==> src/rtl/alu_pkg.sv <==
// Shared definitions for the ALU issue / write-back slice:
// op codes, instruction field positions, FSM state encoding.
package alu_pkg;

  localparam logic [2:0] OP_AND = 3'd0;
  localparam logic [2:0] OP_OR  = 3'd1;
  localparam logic [2:0] OP_ADD = 3'd2;
  localparam logic [2:0] OP_LI  = 3'd3;
  localparam logic [2:0] OP_SUB = 3'd6;
  localparam logic [2:0] OP_SLT = 3'd7;

  localparam int OP_MSB  = 15;
  localparam int OP_LSB  = 13;
  localparam int RD_MSB  = 12;
  localparam int RD_LSB  = 10;
  localparam int RS_MSB  = 9;
  localparam int RS_LSB  = 7;
  localparam int RT_MSB  = 6;
  localparam int RT_LSB  = 4;
  localparam int IMM_MSB = 9;
  localparam int IMM_W   = 10;

  typedef enum logic {
    IDLE,
    EXEC
  } state_t;

  function automatic logic op_legal(
    input logic [2:0] op
  );
    return (op != 3'd4) && (op != 3'd5);
  endfunction

endpackage

==> src/rtl/alu_issue_wb_reg_file.sv <==
// NREG x DW register file, R0 hardwired to zero.
// Ports: 3 async read ports (rs, rt, dbg), 1 sync write port.
module reg_file #(
  parameter int DW   = 16,
  parameter int NREG = 8,
  parameter int AW   = $clog2(NREG)
) (
  input  logic          clk,
  input  logic          rst_n,
  input  logic [AW-1:0] i_ra1,
  output logic [DW-1:0] o_rd1,
  input  logic [AW-1:0] i_ra2,
  output logic [DW-1:0] o_rd2,
  input  logic [AW-1:0] i_ra3,
  output logic [DW-1:0] o_rd3,
  input  logic          i_we,
  input  logic [AW-1:0] i_wa,
  input  logic [DW-1:0] i_wd
);

  logic [DW-1:0] r_mem [NREG];

  always_ff @(posedge clk or negedge rst_n) begin
    if (!rst_n) begin
      for (int i = 0; i < NREG; i++)
        r_mem[i] <= '0;
    end else if (i_we && (i_wa != '0)) begin
      r_mem[i_wa] <= i_wd;
    end
  end

  assign o_rd1 = (i_ra1 == '0) ? '0 : r_mem[i_ra1];
  assign o_rd2 = (i_ra2 == '0) ? '0 : r_mem[i_ra2];
  assign o_rd3 = (i_ra3 == '0) ? '0 : r_mem[i_ra3];

endmodule

==> src/rtl/alu_issue_wb.sv <==
// Issue / write-back stage around yAlu: one instruction in flight.
// Ports: instr valid/ready in, alu_* out, alu_z/ex in, done/illegal/dbg out.
module alu_issue_wb
  import alu_pkg::*;
#(
  parameter int DW   = 16,
  parameter int NREG = 8
) (
  input  logic          clk,
  input  logic          rst_n,
  input  logic          instr_valid,
  output logic          instr_ready,
  input  logic [15:0]   instr,
  output logic [DW-1:0] alu_a,
  output logic [DW-1:0] alu_b,
  output logic [2:0]    alu_op,
  input  logic [DW-1:0] alu_z,
  input  logic          alu_ex,
  output logic          done,
  output logic          zero_flag,
  output logic          illegal,
  input  logic [2:0]    dbg_addr,
  output logic [DW-1:0] dbg_data
);

  state_t        r_state;
  logic [DW-1:0] r_a;
  logic [DW-1:0] r_b;
  logic [2:0]    r_op;
  logic [2:0]    r_rd;
  logic          r_done;
  logic          r_zero;
  logic          r_illegal;

  logic [2:0]    w_op;
  logic [2:0]    w_rd;
  logic [2:0]    w_rs;
  logic [2:0]    w_rt;
  logic [DW-1:0] w_imm;
  logic [DW-1:0] w_rs_data;
  logic [DW-1:0] w_rt_data;
  logic          w_legal;
  logic          w_is_li;
  logic          w_we;

  assign w_op    = instr[OP_MSB:OP_LSB];
  assign w_rd    = instr[RD_MSB:RD_LSB];
  assign w_rs    = instr[RS_MSB:RS_LSB];
  assign w_rt    = instr[RT_MSB:RT_LSB];
  assign w_imm   = {{(DW-IMM_W){instr[IMM_MSB]}},
                    instr[IMM_MSB:0]};
  assign w_legal = op_legal(w_op);
  assign w_is_li = (w_op == OP_LI);
  assign w_we    = (r_state == EXEC);

  reg_file #(
    .DW   (DW),
    .NREG (NREG)
  ) u_rf (
    .clk   (clk),
    .rst_n (rst_n),
    .i_ra1 (w_rs),
    .o_rd1 (w_rs_data),
    .i_ra2 (w_rt),
    .o_rd2 (w_rt_data),
    .i_ra3 (dbg_addr),
    .o_rd3 (dbg_data),
    .i_we  (w_we),
    .i_wa  (r_rd),
    .i_wd  (alu_z)
  );

  // LI reuses the adder: 0 + sign-extended immediate.
  always_ff @(posedge clk or negedge rst_n) begin
    if (!rst_n) begin
      r_state   <= IDLE;
      r_a       <= '0;
      r_b       <= '0;
      r_op      <= '0;
      r_rd      <= '0;
      r_done    <= 1'b0;
      r_zero    <= 1'b0;
      r_illegal <= 1'b0;
    end else begin
      r_done    <= 1'b0;
      r_illegal <= 1'b0;
      unique case (r_state)
        IDLE: begin
          if (instr_valid) begin
            if (w_legal) begin
              r_a     <= w_is_li ? '0 : w_rs_data;
              r_b     <= w_is_li ? w_imm : w_rt_data;
              r_op    <= w_is_li ? OP_ADD : w_op;
              r_rd    <= w_rd;
              r_state <= EXEC;
            end else begin
              r_illegal <= 1'b1;
            end
          end
        end
        EXEC: begin
          r_zero  <= alu_ex;
          r_done  <= 1'b1;
          r_state <= IDLE;
        end
        default: r_state <= IDLE;
      endcase
    end
  end

  assign instr_ready = (r_state == IDLE);
  assign alu_a       = r_a;
  assign alu_b       = r_b;
  assign alu_op      = r_op;
  assign done        = r_done;
  assign zero_flag   = r_zero;
  assign illegal     = r_illegal;

endmodule

==> config.mk <==
export PLATFORM = asap7
export DESIGN_NAME = alu_issue_wb
export DESIGN_NICKNAME = d
export VERILOG_FILES = /design/src/rtl/alu_pkg.sv /design/src/rtl/alu_issue_wb_reg_file.sv /design/src/rtl/alu_issue_wb.sv
export SDC_FILE = /design/constraint.sdc
export NUM_CORES = 1
export LEC_CHECK = 0
export BUFFER_PORTS_ARGS = -buffer_cell BUFx2_ASAP7_75t_R
export CAP_MARGIN = 10
export CORE_AREA = 1 1 22.1 22.3
export CORNER = BC
export CTS_CLUSTER_DIAMETER = 5
export DETAILED_ROUTE_END_ITERATION = 8
export DIE_AREA = 0 0 23.1 23.3
export PLACE_DENSITY = 0.58
export SYNTH_ARGS = -nofsm -noshare
export SYNTH_HDL_FRONTEND = slang
export SYNTH_HIERARCHICAL = 1
export SYNTH_MINIMUM_KEEP_SIZE = 0
export SYNTH_SLANG_ARGS = --single-unit
==> constraint.sdc <==
# times in ps, capacitances in fF
create_clock -name clk -period 230 [get_ports clk]
set_input_delay 0 -clock clk [delete_from_list [all_inputs] [get_ports clk]]
set_output_delay 0 -clock clk [all_outputs]
set_load 1 [all_outputs]
---- Yosys cells after proc, flatten, opt, wreduce, memory -nomap -nowiden ----
Cells that the tools add are included.
storage, ports and cells
  register bits after elaboration ......... 170
  input port bits ......................... 39
  word-level logic and storage cells ...... 62
cells by class
  order comparisons ....................... 5
  equality and inequality tests ........... 3
  multiplexer cells ....................... 25
  bitwise operators ....................... 5
  reduce and logical (&&, ||, !) cells .... 8
operator list
  cell                                                                          number
  16-bit two-way mux                                                            12
  16-bit binary-select mux with 3-bit select                                    3
  128-bit bitwise mux                                                           1
  16-bit demux with 3-bit select                                                1
  4-bit >= comparator, second input constant                                    4
  3-bit NOT with 4-bit output                                                   4
  3-bit logical NOT                                                             3
  1-bit two-way mux                                                             6
  3-bit inequality test, second input constant                                  2
  4-bit by 1-bit less-than comparator with 1-bit output, second input constant  1
  3-bit by 2-bit == test with 1-bit output, second input constant               1
  1-bit logical AND                                                             3
  3-bit two-way mux                                                             1
  3-bit AND reduction                                                           1
  3-bit nonzero test                                                            1
  1-bit one-hot mux with 2 select lines                                         1
  1-bit NOT                                                                     1

---- Logic depth before layout (Yosys ltp) ----
  depth in word-level cells ............... 6
  mapped depth ............................ 7
  mapped depth without buffers ............ 5

---- Modules after synthesis ----
Netlist, hierarchy kept.
modules (own cells, without submodules)
  module        instances  cells an instance  area each (µm²)
  reg_file      1          940                125.650
  alu_issue_wb  1          175                27.483

---- Least setup slack after synthesis ----
No wires, ideal clock.
  path kind ............................... flip-flop to flip-flop
  from .................................... register r_state
  to ...................................... register u_rf/r_mem[75] (netlist name)
  data arrival time ....................... 171.8 ps
  setup slack ............................. 43.6 ps
  cell stages (with the launch flop) ...... 7
  buffers on the path ..................... 2
  path through ............................ DFFASRHQNx1 -> INVx1 -> AND2x4 -> BUFx4f -> BUFx3 -> AND4x1 -> AO21x2
on the way
  cells in the longest elaborated chain, start to end .. 1
RTL lines
  what                           line                         source
  start, declared                alu_issue_wb.sv:26           state_t r_state;
  start signal, assigned         alu_issue_wb.sv:76           r_state <= IDLE;
  start signal, assigned         alu_issue_wb.sv:95           r_state <= EXEC;
  start signal, assigned         alu_issue_wb.sv:104          r_state <= IDLE;
  1-bit logical AND              alu_issue_wb_reg_file.sv:27  end else if (i_we && (i_wa != '0)) begin
  end signal, assigned by index  alu_issue_wb_reg_file.sv:28  r_mem[i_wa] <= i_wd;
  end, declared                  alu_issue_wb_reg_file.sv:21  logic [DW-1:0] r_mem [NREG];
No other way between the ends.
A chain may end at the register's enable or synchronous reset.

---- Worst setup path after layout ----
  from .................................... register r_state
  to ...................................... register u_rf/r_mem[109] (netlist name)
The elaborated chain is that of the path after synthesis.

==> run metrics <==
Cells after Synth between 1000 and 1500; first-pass GRT wire length roughly 6600 um; Area growth syn-to-layout 18.7%; Nets roughly 1500; CTS tree done; Sinks on Clock Net 154; Synth Cell Area roughly 150 um2; starting density of the core 34.5%; Fin Setup TNS 0 ps; Yosys warnings 33; skew final approximately 3.8 ps; H-tree depth 4; internal reg-to-reg setup slack around 8.4 ps; Post-CTS Setup Bufs 0; CP Max Fanout 25; Chip Height 23.3 um; Tightest Pin Transition 144 ps; worst reg2reg startpoint r_state; Top Ports between 90 and 100; DP Wirelength between 3000 and 4000 um; IO buf count 93; path depth of the worst reg2reg path 4; CP Launch Type flop; Die Area 538 um2; via count around 13000; crit path max-delay cell type NAND2x1; clock buffer depth 2; Max VDD drop ~7.3 mV; Yosys top cell area share 38.1%; synth top area cells DFFASRHQNx1 38%, NAND2x1 9.1%, AO31x2 7.3%, AO21x1 7.1%, OA21x2 6.5%; Synth Area per Inst 0.137 um2; WS Path Type reg -> reg; Critical Path AT approximately 270 ps; Pins Over Slew Limit 0; status finished, final reports clean; # DRC 0; Final Cycle Share 96.3%; number of routed nets with antenna violations 0; worst skew pair latency ~64 ps; Placer Congestion about 0.56; CP peak stage delay ~57 ps; M4 Routed Length between 400 and 500 um; Worst Hold Depth 6; core area roughly 440 um2; post-synth cell types 34; crit path time final ~220 ps; register bit count reported by yosys 154; CP required roughly 280 ps; num rows a little under 80; number of max-cap violations 0; final wirelength ~4500 um; cts hold-fix bufs between 100 and 150; critical-path cell list INVx1 -> AND2x4 -> NAND2x1 -> AO21x1; vias in the first global route 10700; largest net degree at the start of global routing 51; fillers around 2200; Tot Pwr about 4.9 mW; DR iter-0 viols around 330; Hold Path End u_rf/r_mem[70]; PostCTS Resize Cnt 0; wire per inst 2.78 um; Worst slew margin about 55%; fraction of layout cells with a size suffix above 1 between 40% and 50%; RSZ-0062 raised after global routing false; fmax 4.51 GHz; die width between 20 and 25 um; Total GRT Usage under 10%; sequential area share after synthesis a little under two fifths; HP Start alu_z[6]; critical path endpoint category flop; PD cells 26900 nW/um2; CTS Root Cell BUFx4; drt pass-1 iters 4; Diodes inserted 0; final hold viol count 0; DR vias/cell approximately 8; TritonCTS Buffers 17; Clock transition at path regs approximately 13 ps; Pleak 85.1 nW; Setup WS post-layout 8.44 ps; R2R Path End u_rf/r_mem[109]; post-synth top area cell DFFASRHQNx1; setup violators final 0; Congestion Overflow GR 0; M2 WL roughly 1800 um; M3 wire len about 2200 um; worst min path class in -> reg; dpl ws between 20 and 25 ps
[worst max-delay path, delay by kind of cell, from the launching register on]
family | cells | cell delay [ps]
AND/OR/NAND/NOR | 2 | 89
buffers and inverters | 1 | 26
flip-flops | 1 | 56
AO/OA/AOI/OAI | 1 | 24
[placed cells by master, fill, tap and decap left out, drive strengths merged]
cell	count
AND2	16
AND3	18
AND4	50
AND5	32
AO21	128
AO22	16
AO31	48
AOI21	1
AOI22	7
BUF	293
DFFASRHQN	154
INV	162
NAND2	160
NOR2	17
OA21	97
OA211	49
OA22	9
OA222	48
OR2	1
OR3	3
OR4	3
TIEHI	154
[logic make-up after synthesis]
family	Yosys count	synth area share, %
AND/OR/NAND/NOR	300	18.4
AO/OA/AOI/OAI	403	33.3
other	2	0.0571
buffers and inverters	256	10.1
flip-flops	154	38.1
[cell usage after synthesis]
| library cell | instances |
|---|---|
| NAND2x1 | 160 |
| DFFASRHQNx1 | 154 |
| INVx1 | 145 |
| AO21x1 | 124 |
| OA21x2 | 97 |
| BUFx2 | 63 |
| AND4x1 | 49 |
| OA211x2 | 49 |
| AO31x2 | 48 |
| OA222x2 | 48 |
| AND5x1 | 32 |
| BUFx3 | 32 |
| AND3x1 | 18 |
| NOR2x1 | 16 |
| AND2x2 | 14 |
| AO22x1 | 13 |
| OA22x2 | 9 |
| AOI22x1 | 7 |
| BUFx4f | 5 |
| BUFx6f | 5 |
| AO21x2 | 4 |
| AO22x2 | 3 |
| INVx2 | 3 |
| OR4x1 | 3 |
| AND2x4 | 2 |
| INVx3 | 2 |
| OR3x1 | 2 |
| TIEHIx1 | 2 |
| AND4x2 | 1 |
| AOI21x1 | 1 |
| INVx4 | 1 |
| NOR2x2 | 1 |
| OR2x2 | 1 |
| OR3x2 | 1 |
[cell type report]
type / count / area (um2) / area share, %
tie: 154 / 6.74 / 3.71
clock inverter: 11 / 1.01 / 0.553
multi-input combinational: 703 / 79.2 / 43.6
clock buffer: 21 / 4.08 / 2.25
tap: 156 / 4.55 / 2.50
timing repair buffer: 272 / 21.1 / 11.6
sequential: 154 / 58.4 / 32.1
inverter: 151 / 6.75 / 3.71
[routing by layer]
layer | part of all wire (%) | track usage, % | vias up
M5 | 1.8 | 1.96 | 0
M1 | - | - | 4519
M2 | 39 | 24.6 | 7159
M6 | 0 | 0 | 0
M4 | 11 | 1.90 | 89
M3 | 48 | 20.1 | 861
M7 | 0 | 0 | -
[metrics by stage]
stage                     util, %  instance area (um2)  hold slack, ps  std cells
after floorplan                 -                  160           -16.9       1267
after global placement       37.5                  166            15.1       1449
after detailed placement     37.5                  166            14.7       1449
after CTS                    41.0                  182           0.201       1621
after global routing         41.0                  182           0.934       1622
final                        41.0                  182            3.68       1622
[flip-flops by register name (all words and copies together), names as in the netlist]
name / count
illegal: 1
alu_a: 16
done: 1
alu_op: 3
r_rd: 3
r_state: 1
u_rf/r_mem: 112
alu_b: 16
zero_flag: 1
[report_power, final]
group | switching [mW] | leakage, nW | internal (mW) | total (mW)
Sequential | 0.342 | 17.3 | 1.49 | 1.83
Combinational | 1.05 | 63.1 | 1.05 | 2.10
Clock | 0.443 | 4.63 | 0.525 | 0.968
[how the worst max path moves through the flow]
stage | to | cells past startpoint | startpoint | slack, ps
4_1_cts | u_rf/r_mem[109] | 4 | r_state | 18
6_report | u_rf/r_mem[109] | 4 | r_state | 8
3_3_place_gp | u_rf/r_mem[106] | 4 | r_state | 23
5_1_grt | u_rf/r_mem[109] | 4 | r_state | 5
2_1_floorplan | u_rf/r_mem[75] | 6 | r_state | 44
3_5_place_dp | u_rf/r_mem[106] | 4 | r_state | 21
No activity file was read; power rests on OpenSTA's default activity.
